**src/rtl/cache_bus_arbiter.sv**
```systemverilog
// Two-master arbiter sharing one sram-like memory port between I-cache and D-cache.
// One transaction in flight; the winning request is latched to keep the bus stable.
module cache_bus_arbiter #(
    parameter int FIXED_PRIO = 1
) (
    input  logic        clk,
    input  logic        rst,

    input  logic        inst_req,
    input  logic        inst_wr,
    input  logic [1:0]  inst_size,
    input  logic [31:0] inst_addr,
    input  logic [31:0] inst_wdata,
    output logic [31:0] inst_rdata,
    output logic        inst_addr_ok,
    output logic        inst_data_ok,

    input  logic        data_req,
    input  logic        data_wr,
    input  logic [1:0]  data_size,
    input  logic [31:0] data_addr,
    input  logic [31:0] data_wdata,
    output logic [31:0] data_rdata,
    output logic        data_addr_ok,
    output logic        data_data_ok,

    output logic        mem_req,
    output logic        mem_wr,
    output logic [1:0]  mem_size,
    output logic [31:0] mem_addr,
    output logic [31:0] mem_wdata,
    input  logic [31:0] mem_rdata,
    input  logic        mem_addr_ok,
    input  logic        mem_data_ok
);

    typedef enum logic [1:0] {
        S_IDLE = 2'd0,
        S_ADDR = 2'd1,
        S_DATA = 2'd2
    } state_t;

    state_t      r_state;
    logic        r_owner;
    logic        r_last_owner;
    logic        r_wr;
    logic [1:0]  r_size;
    logic [31:0] r_addr;
    logic [31:0] r_wdata;

    logic        w_addr_hs;
    logic        w_done;
    logic        w_any_req;
    logic        w_arb;
    logic        w_win_data;

    // Address handshake only counts while the request is on the bus.
    assign w_addr_hs = (r_state == S_ADDR) && mem_addr_ok;

    // Completion: data_ok in DATA, or together with the address handshake.
    assign w_done = mem_data_ok && ((r_state == S_DATA) || w_addr_hs);

    assign w_any_req = inst_req | data_req;

    // Grant opportunities: bus idle, or the current transaction finishing.
    assign w_arb = w_any_req && ((r_state == S_IDLE) || w_done);

    // Data wins alone, or on a tie with fixed priority, or when inst went last.
    assign w_win_data = data_req
                      && (!inst_req || (FIXED_PRIO != 0) || !r_last_owner);

    // Transaction FSM with latched request fields.
    always_ff @(posedge clk or posedge rst) begin
        if (rst) begin
            r_state      <= S_IDLE;
            r_owner      <= 1'b0;
            r_last_owner <= 1'b0;
            r_wr         <= 1'b0;
            r_size       <= 2'd0;
            r_addr       <= 32'd0;
            r_wdata      <= 32'd0;
        end else if (w_arb) begin
            r_state      <= S_ADDR;
            r_owner      <= w_win_data;
            r_last_owner <= w_win_data;
            r_wr         <= w_win_data ? data_wr    : inst_wr;
            r_size       <= w_win_data ? data_size  : inst_size;
            r_addr       <= w_win_data ? data_addr  : inst_addr;
            r_wdata      <= w_win_data ? data_wdata : inst_wdata;
        end else if (w_done) begin
            r_state      <= S_IDLE;
        end else if (w_addr_hs) begin
            r_state      <= S_DATA;
        end
    end

    assign mem_req   = (r_state == S_ADDR);
    assign mem_wr    = r_wr;
    assign mem_size  = r_size;
    assign mem_addr  = r_addr;
    assign mem_wdata = r_wdata;

    assign inst_addr_ok = w_addr_hs && !r_owner;
    assign data_addr_ok = w_addr_hs &&  r_owner;
    assign inst_data_ok = w_done    && !r_owner;
    assign data_data_ok = w_done    &&  r_owner;

    assign inst_rdata = mem_rdata;
    assign data_rdata = mem_rdata;

endmodule

```
**config.mk**
```make
export PLATFORM = asap7
export DESIGN_NAME = cache_bus_arbiter
export DESIGN_NICKNAME = d
export VERILOG_FILES = /design/src/rtl/cache_bus_arbiter.sv
export SDC_FILE = /design/constraint.sdc
export NUM_CORES = 1
export LEC_CHECK = 0
export ABC_CLOCK_PERIOD_IN_PS = 164
export BUFFER_PORTS_ARGS = -buffer_cell BUFx3_ASAP7_75t_R
export CAP_MARGIN = 20
export CORE_ASPECT_RATIO = 0.75
export CORE_UTILIZATION = 42
export CORNER = BC
export DETAILED_ROUTE_END_ITERATION = 12
export PLACE_DENSITY = 0.76
export SYNTH_ARGS = -nofsm -noshare
export SYNTH_HDL_FRONTEND = slang
export SYNTH_SLANG_ARGS = --single-unit
```
**constraint.sdc**
```tcl
# times in ps, capacitances in fF
create_clock -name clk -period 164 [get_ports clk]
set_input_delay 24.6 -clock clk [delete_from_list [all_inputs] [get_ports clk]]
set_output_delay 24.6 -clock clk [all_outputs]
set_load 1 [all_outputs]
```
==> results of run 1 <==
==> per-stage QoR <==
| stage | total power [mW] | setup WS (ps) | util [%] |
|---|---|---|---|
| final | 1.335 | -26.72 | 58.99 |
| after detailed placement | 0.8576 | -0.5332 | 55.91 |
| after CTS | 1.340 | -27.75 | 58.40 |
| after global routing | 1.376 | -32.52 | 58.99 |
| after global placement | 0.8555 | 3.202 | 55.91 |
| after floorplan | 0.7709 | 0.9917 | - |
==> metal layers <==
metal,part of all wire [%],routed length (um),vias up
M7,0,0,-
M6,1.2,19,2
M5,5.9,94,56
M4,16,249,148
M3,42,679,405
M2,35,563,2759
M1,-,-,2041
==> power by group through the flow <==
stage / logic, mW / registers, mW / clock network (mW)
6_report: 0.302 / 0.546 / 0.487
5_1_grt: 0.315 / 0.545 / 0.516
4_1_cts: 0.301 / 0.546 / 0.494
3_5_place_dp: 0.297 / 0.561 / 0
3_3_place_gp: 0.295 / 0.561 / 0
2_1_floorplan: 0.205 / 0.566 / 0
==> registers in the layout, indices dropped and copies added (netlist names) <==
name,flops
r_state,2
r_owner,1
mem_size,2
mem_wr,1
mem_addr,32
mem_wdata,32
==> cell families after synthesis <==
| kind of cell | count (synthesis) | synth area share (%) |
|---|---|---|
| flops | 70 | 40.04 |
| other cells | 1 | 0.06599 |
| buf+inv | 241 | 21.60 |
| simple gates | 77 | 10.27 |
| compound gates | 143 | 28.02 |
==> cell type report <==
cell class / count / area, um^2
clock buffers: 14 / 1.750
well taps: 78 / 2.274
repair buffers: 256 / 24.36
fillers: 775 / 62.49
tie cells: 70 / 3.062
flip-flops and latches: 70 / 26.54
inverters: 139 / 6.109
multi-input cells: 221 / 25.66
clock inverters: 2 / 0.1458
==> path summary, 6_finish.rpt <==
path | endpoint | depth (start not counted) | slack [ps] | from
worst min-delay path | mem_size[1] | 4 | 4 | inst_size[1]
worst max register to register | mem_wdata[8] | 6 | -11 | r_state[1]
min in group asynchronous | mem_wdata[12] | 4 | 14 | rst
worst min register to register | mem_wdata[6] | 1 | 38 | mem_wdata[6]
max in group asynchronous | mem_addr[31] | 5 | 94 | rst
worst max-delay path | inst_data_ok | 4 | -27 | r_state[1]
==> cell usage in the layout, fill, tap and decap left out, drive strengths merged <==
cell / n
BUF: 270
AO21: 3
NAND2: 71
OR2: 1
NOR2: 1
OAI21: 2
OA211: 69
AO22: 2
TIEHI: 70
NAND3: 1
AND2: 3
INV: 141
DFFASRHQN: 70
AOI22: 67
AND3: 1
==> worst max-delay path: cells and delay by family (launching register included) <==
kind | cells | cell delay [ps]
buf+inv | 2 | 34
compound gates | 1 | 22
simple gates | 1 | 19
flops | 1 | 45
==> what timing repair did <==
| item | in CTS | in global routing |
|---|---|---|
| cloned | 1 | 5 |
| setup buffers | 6 | 3 |
| gates resized for setup | 7 | 8 |
| endpoints found under the setup margin | 40 | 71 |
| hold buffers | 6 | 1 |
| endpoints found under the hold margin | 22 | 2 |
| pin swaps | 2 | 1 |
==> flow_metrics.env, run 1 <==
export IMPL_yosys_warnings=1
export IMPL_core_area_um2=152.4
export IMPL_relSlewSlack_pct=75.97
export IMPL_grt_pass1_vias=5029
export IMPL_clock_path_buffers=2
export IMPL_place_congestion=0.5587
export IMPL_cp_data_arrival_time_ps=166
export IMPL_crit_top_cell="BUFx3"
export IMPL_place_area_um2=85.21
export IMPL_violations="negative setup slack"
export IMPL_via_count=5411
export IMPL_antennaDiodeCount=0
export IMPL_synth_top_area_cell="DFFASRHQNx1"
export IMPL_critPathMaxFanout=5
export IMPL_m3_usage_pct=15.65
export IMPL_clk_pin_slew_worst_paths_ps=17
export IMPL_grtUsagem4_pct=4.441
export IMPL_ys_flop_type="DFFASRHQNx1"
export IMPL_cp_cell_sequence="BUFx3 > AND3x4 > OA211x2 > BUFx3"
export IMPL_worstMarginPinSlew_ps=76.89
export IMPL_cts_tree="done"
export IMPL_worstSetupStartpointType="flop"
export IMPL_skew_ps=2.546
export IMPL_leakagePower_nw=65.02
export IMPL_nets=939
export IMPL_final_cells=850
export IMPL_grt_use_total_pct=8.769
export IMPL_ios=308
export IMPL_fp_row_count=39
export IMPL_p_sw_mw=0.3530
export IMPL_max_cap_viol_count=0
export IMPL_die_w_um=16.51
export IMPL_vias_per_cell=6.366
export IMPL_synthTopCellsByArea="DFFASRHQNx1 40%, AOI22x1 15%, OA211x2 12%, BUFx2 9.8%, NAND2x1 9.2%"
export IMPL_syn2layout_area_growth_pct=35.64
export IMPL_placed_cells=812
export IMPL_rsz0062_at_grt="true"
export IMPL_insertion_delay_ps=46
export IMPL_required_ps=139
export IMPL_htree_levels=3
export IMPL_fin_crit_ps=190.7
export IMPL_cts_buffers=9
export IMPL_top_usage_layer="M2"
export IMPL_io_buffers=211
export IMPL_synth_avg_cell_area_um2=0.1246
export IMPL_yosys_cell_count_top_type="INVx1"
export IMPL_routed_wl_mm=1.606
export IMPL_power_density_mw_per_mm2=14850
export IMPL_grt_pass1_wl_mm=2.395
export IMPL_swShare_pct=26.45
export IMPL_drtIter0Drc=151
export IMPL_final_max_slew_viol_count=0
export IMPL_synth_area_um2=66.28
export IMPL_dr_pass1_iters=4
export IMPL_slowest_stage="DFFASRHQNx1"
export IMPL_synth_top_area_share_pct=40.04
export IMPL_end_kind="output port"
export IMPL_synthArstFlopShare_pct=100.0
export IMPL_finalHoldViolations=0
export IMPL_crit_type="reg -> out"
export IMPL_clock_sinks=70
export IMPL_p_seq_share_pct=40.9
export IMPL_ys_seq_area_share_pct=40.04
export IMPL_min_path_type="in -> reg"
export IMPL_max_stage_delay_ps=45
export IMPL_fmax_ghz=5.243
export IMPL_drive_gt1_share_pct=45.34
export IMPL_grtUsagem2_pct=19.87
export IMPL_p_comb_share_pct=22.6
export IMPL_die_h_um=12.88
export IMPL_die_area_um2=212.6
export IMPL_fin_crit_sh_pct=116.3
export IMPL_setup_slack_ps=-26.72
export IMPL_hold_slack_ps=4.075
export IMPL_yosys_top_cells_count="139 x INVx1, 89 x BUFx2, 70 x DFFASRHQNx1, 70 x NAND2x1, 69 x OA211x2"
export IMPL_dp_hpwl_mm=1.246
export IMPL_grt_overflow_total=0
export IMPL_wl_per_cell_um=1.889
export IMPL_root_buffer="BUFx4"
export IMPL_synth_seq_cells=70
export IMPL_netlist_cell_type_count=19
export IMPL_synth_cells=532
export IMPL_ant_nets=0
export IMPL_power_share_clock_pct=36.5
export IMPL_start_util_pct=43.49
export IMPL_grt_max_degree=68
export IMPL_fin_area_um2=89.90
export IMPL_setup_viol=72
export IMPL_final_setup_tns_ps=-419.6
export IMPL_p_int_mw=0.9818
export IMPL_vdd_drop_max_mv=5.343
export IMPL_outcome="finished with violations"
export IMPL_drc=0
Power figures use the tool's default switching activity.
==> inputs of run 2 (changes only) <==
Settings changed: ABC_CLOCK_PERIOD_IN_PS 164 to 160.
Clock period 164 ps to 160 ps, I/O delays scaled along.
==> flow_metrics.env, run 2 (synthesized netlist as in run 1, its figures left out) <==
export IMPL_fp_row_count=39
export IMPL_fmax_ghz=5.307
export IMPL_grt_pass1_vias=5256
export IMPL_root_buffer="BUFx4"
export IMPL_die_w_um=16.51
export IMPL_ant_nets=0
export IMPL_holdCritStartpoint="inst_addr[3]"
export IMPL_drc=0
export IMPL_drive_gt1_share_pct=45.61
export IMPL_relSlewSlack_pct=72.77
export IMPL_rsz0062_at_grt="true"
export IMPL_core_area_um2=152.4
export IMPL_worstMarginPinSlew_ps=87.13
export IMPL_drtIter0Drc=135
export IMPL_cts_tree="done"
export IMPL_clock_path_buffers=2
export IMPL_place_congestion=0.5572
export IMPL_final_util_pct=59.27
export IMPL_critPathLaunch="r_state[1]"
export IMPL_final_cells=852
export IMPL_setup_slack_ps=-28.43
export IMPL_wl_per_cell_um=1.880
export IMPL_final_max_slew_viol_count=0
export IMPL_clk_pin_slew_worst_paths_ps=16
export IMPL_nFillCells=803
export IMPL_worstHoldEndpoint="mem_addr[3]"
export IMPL_routed_wl_mm=1.602
export IMPL_violations="negative setup slack"
export IMPL_vdd_drop_max_mv=6.174
export IMPL_placed_cells=817
export IMPL_required_ps=136
export IMPL_final_setup_tns_ps=-455.9
export IMPL_die_h_um=12.88
export IMPL_cp_data_arrival_time_ps=164
export IMPL_m3_usage_pct=15.84
export IMPL_setup_viol=72
export IMPL_skew_ps=2.477
export IMPL_power_density_mw_per_mm2=15630
export IMPL_top_usage_layer="M2"
export IMPL_min_path_type="in -> reg"
export IMPL_rrSetupSlack_ps=-10
export IMPL_grtUsagem4_pct=5.100
export IMPL_grt_use_total_pct=9.029
export IMPL_end_kind="output port"
export IMPL_via_count=5475
export IMPL_grtUsagem2_pct=20.05
export IMPL_leakagePower_nw=67.01
export IMPL_cts_buffers=9
export IMPL_clock_sinks=70
export IMPL_final_cell_mix="229 x BUFx3, 137 x INVx1, 70 x DFFASRHQNx1, 70 x TIEHIx1"
export IMPL_finalHoldViolations=0
export IMPL_outcome="finished with violations"
export IMPL_regArea_um2=26.54
export IMPL_syn2layout_area_growth_pct=36.27
export IMPL_htree_levels=3
export IMPL_insertion_delay_ps=46
export IMPL_io_buffers=211
export IMPL_worstSetupStartpointType="flop"
export IMPL_nets=941
export IMPL_fin_total_pwr_mw=1.411
export IMPL_grt_max_degree=51
export IMPL_grt_pass1_wl_mm=2.486
export IMPL_antennaDiodeCount=0
export IMPL_critPathMaxFanout=4
export IMPL_crit_reg2reg_launch="r_state[0]"
export IMPL_dp_hpwl_mm=1.275
export IMPL_grt_overflow_total=0
export IMPL_vias_per_cell=6.426
export IMPL_dr_pass1_iters=4
export IMPL_multiInputGateArea_um2=25.57
export IMPL_fin_crit_sh_pct=117.8
export IMPL_rr_endpoint="mem_wdata[24]"
export IMPL_r2r_cells=6
export IMPL_fin_crit_ps=188.4
export IMPL_whs_path_depth=4
export IMPL_ios=308
export IMPL_max_cap_viol_count=0
export IMPL_die_area_um2=212.6
export IMPL_final_common_cell="BUFx3"
export IMPL_start_util_pct=43.49
export IMPL_crit_type="reg -> out"
-- run 2: cell count changes in the layout (fill, tap and decap cells not counted), sizes merged --
cell   delta
BUF       +4
INV       -1
NAND2     -1
-- run 2: worst max-delay path by stage --
stage | endpoint | slack (ps) | cells past startpoint
floorplan | mem_addr[17] | -2 | 7
global placement | mem_wdata[24] | 0.1 | 4
detailed placement | mem_wdata[24] | -0.9 | 4
CTS | inst_data_ok | -30 | 4
global route | data_data_ok | -34 | 4
finish | inst_data_ok | -28 | 4
-- run 2: layer usage --
metal  wire [um]  vias up
M1             -     2044
M2           544     2807
M3           668      417
M4           264      150
M5           100       57
M6            23        0
M7             0        -
-- run 2: power breakdown --
group          switching (mW)  leakage [nW]  total, mW  internal, mW
combinational           0.134          56.1      0.304         0.170
sequential                  0          9.10      0.559         0.559
clock                   0.222          1.77      0.548         0.326
-- run 2: cell type report --
cell class / instances / area share (%)
multi-input combinational: 220 / 28.31
tap: 78 / 2.518
sequential: 70 / 29.38
tie: 70 / 3.390
inverter: 139 / 6.764
clock inverter: 1 / 0.08071
clock buffer: 15 / 2.260
timing repair buffer: 259 / 27.30
-- run 2: worst max-delay path: stages (launching register included) --
cell	delay [ps]
DFFASRHQNx1	44
BUFx3	19
AND3x4	19
OA211x2	22
BUFx3	14
-- run 2: repair_timing --
action / 4_1_cts / 5_1_grt
hold buffers: 7 / 0
endpoints found under the setup margin: 44 / 73
pin swaps: 13 / 1
hold endpoints to repair: 16 / 0
setup buffers: 8 / 1
cloned: 3 / 0
resized for setup: 25 / 0
-- run 2: through the flow --
stage | hold WS [ps] | setup slack [ps] | instance area (um^2)
floorplan | 19.30 | -1.896 | 69.33
global placement | 34.98 | 0.1367 | 85.12
detailed placement | 34.80 | -0.9474 | 85.12
CTS | 2.387 | -29.58 | 90.24
global route | 1.654 | -33.89 | 90.32
finish | 3.799 | -28.43 | 90.32
==> inputs of run 3 (changes only) <==
Settings changed: ABC_AREA set to 1, CORE_ASPECT_RATIO 0.75 to unset, CORE_UTILIZATION 42 to 44, PLACE_DENSITY 0.76 to 0.75.
==> flow_metrics.env, run 3 <==
export IMPL_critPathLaunch="r_state[1]"
export IMPL_grt_pass1_wl_mm=2.781
export IMPL_core_area_um2=178.6
export IMPL_nets=1096
export IMPL_final_common_cell="BUFx3"
export IMPL_ant_nets=0
export IMPL_yosys_top_cells_count="140 x INVx1, 137 x NAND2x1, 136 x OAI21x1"
export IMPL_rsz0062_at_grt="true"
export IMPL_power_density_mw_per_mm2=42860
export IMPL_syn2layout_area_growth_pct=35.41
export IMPL_vdd_drop_max_mv=10.69
export IMPL_route_m4_wl_um=155
export IMPL_synthArstFlopShare_pct=100.0
export IMPL_clock_sinks=70
export IMPL_placed_cells=989
export IMPL_final_cells=1026
export IMPL_setup_viol=74
export IMPL_wl_m3_um=834
export IMPL_relSlewSlack_pct=72.81
export IMPL_grt_overflow_total=0
export IMPL_max_cap_viol_count=0
export IMPL_die_h_um=15.58
export IMPL_top_layer="M6"
export IMPL_swShare_pct=39.18
export IMPL_min_path_type="in -> reg"
export IMPL_fmax_ghz=4.986
export IMPL_leakagePower_nw=60.51
export IMPL_synth_seq_cells=70
export IMPL_violations="negative setup slack"
export IMPL_start_util_pct=45.42
export IMPL_antennaDiodeCount=0
export IMPL_cts_buffers=9
export IMPL_required_ps=136
export IMPL_synth_cells=672
export IMPL_dr_pass1_iters=3
export IMPL_final_max_slew_viol_count=0
export IMPL_fin_crit_ps=200.6
export IMPL_dp_hpwl_mm=1.389
export IMPL_die_w_um=15.58
export IMPL_worstMarginPinSlew_ps=87.00
export IMPL_grt_use_total_pct=8.830
export IMPL_cts_tree="done"
export IMPL_grt_max_degree=43
export IMPL_wl_per_cell_um=1.689
export IMPL_netlist_cell_type_count=20
export IMPL_crit_reg2reg_launch="r_state[1]"
export IMPL_synth_top_area_share_pct=32.71
export IMPL_fp_row_count=49
export IMPL_drive_gt1_share_pct=32.76
export IMPL_synth_top_area_cell="DFFASRHQNx1"
export IMPL_end_kind="output port"
export IMPL_fin_area_um2=109.8
export IMPL_setup_slack_ps=-40.57
export IMPL_final_cell_mix="229 x BUFx3, 139 x INVx1, 137 x NAND2x1, 136 x OAI21x1"
export IMPL_p_sw_mw=1.844
export IMPL_ios=308
export IMPL_skew_ps=2.050
export IMPL_grt_pass1_vias=5977
export IMPL_p_seq_share_pct=25.5
export IMPL_synthTopCellsByArea="DFFASRHQNx1 33%, OAI21x1 20%, NAND2x1 15%, NAND3x1 13%, BUFx2 8.2%"
export IMPL_htree_levels=3
export IMPL_drtIter0Drc=108
export IMPL_place_area_um2=103.4
export IMPL_fin_crit_sh_pct=125.4
export IMPL_worstSetupStartpointType="flop"
export IMPL_power_share_clock_pct=9.9
export IMPL_synth_avg_cell_area_um2=0.1207
export IMPL_outcome="finished with violations"
export IMPL_cp_data_arrival_time_ps=177
export IMPL_p_comb_share_pct=64.6
export IMPL_crit_type="reg -> out"
export IMPL_yosys_warnings=1
export IMPL_ys_flop_type="DFFASRHQNx1"
export IMPL_drc=0
export IMPL_p_int_mw=2.863
export IMPL_finalHoldViolations=0
export IMPL_critPathMaxFanout=3
export IMPL_clk_pin_slew_worst_paths_ps=15
export IMPL_via_count=6018
export IMPL_clock_path_buffers=2
export IMPL_vias_per_cell=5.865
export IMPL_die_area_um2=242.7
export IMPL_place_congestion=0.5574
export IMPL_ys_seq_area_share_pct=32.71
export IMPL_insertion_delay_ps=45
export IMPL_synth_area_um2=81.12
export IMPL_holdCritStartpoint="inst_wdata[23]"
export IMPL_final_setup_tns_ps=-1493
export IMPL_io_buffers=211
export IMPL_root_buffer="BUFx4"
export IMPL_dp_slack_ps=-6.591
export IMPL_wl_m2_um=597
export IMPL_fin_total_pwr_mw=4.708
export IMPL_yosys_cell_count_top_type="INVx1"
export IMPL_routed_wl_mm=1.733
run 3: metrics by stage:
| step | util (%) | hold WS, ps |
|---|---|---|
| floorplan | - | 37.30 |
| global placement | 57.89 | 39.84 |
| detailed placement | 57.89 | 39.73 |
| CTS | 59.79 | 0.6184 |
| global route | 61.50 | 0.4564 |
| finish | 61.50 | 3.065 |
run 3: cell type report:
type | instances | area, um^2
repair buffers | 280 | 29.28
fillers | 942 | 68.76
clock buffers | 15 | 1.677
well taps | 98 | 2.858
flip-flops and latches | 70 | 26.54
inverters | 141 | 6.211
tie cells | 70 | 3.062
multi-input cells | 352 | 40.23
run 3: cell families after synthesis:
logic type | share of synthesized area [%]
AOI/OAI and AO/OA | 20.06
buffers and inverters | 18.22
DFF | 32.71
other | 0.05392
and+or+nand+nor | 28.95
run 3: critical path: stages (launching register included):
cell and delay, ps:
DFFASRHQNx1 51, NAND2x1 17, INVx1 10, OR3x2 30
NOR2x1 9, BUFx3 13
run 3: power groups by stage:
stage | clock network (mW) | registers, mW | logic (mW)
final | 0.467 | 1.20 | 3.04
after global routing | 0.495 | 1.21 | 3.19
after floorplan | 0 | 1.21 | 1.71
after CTS | 0.473 | 1.20 | 2.76
after detailed placement | 0 | 1.22 | 2.59
after global placement | 0 | 1.21 | 2.56
run 3: what timing repair did:
action                                  CTS  global route
hold buffers                              1             2
hold endpoints to repair                 21             2
setup buffers                             5             6
resized for setup                        18            25
pin swaps                                 5             5
gates cloned                              5             5
endpoints found under the setup margin   71            73
run 3: routing by layer:
layer	global-route usage, %	vias to the layer above
M1	-	2409
M2	17.83	3066
M3	17.61	320
M4	3.300	174
M5	4.247	49
M6	0.6002	0
M7	0	-
run 3: path summary, 6_finish.rpt:
kind                       depth (start not counted)  slack (ps)            end
max                                                5         -41   data_data_ok
min                                                5           3  mem_wdata[23]
max reg2reg                                        8         -24  mem_wdata[15]
min reg2reg                                        3          44  mem_wdata[19]
max in group asynchronous                          5          88    mem_size[1]
min in group asynchronous                          4          13   mem_wdata[4]
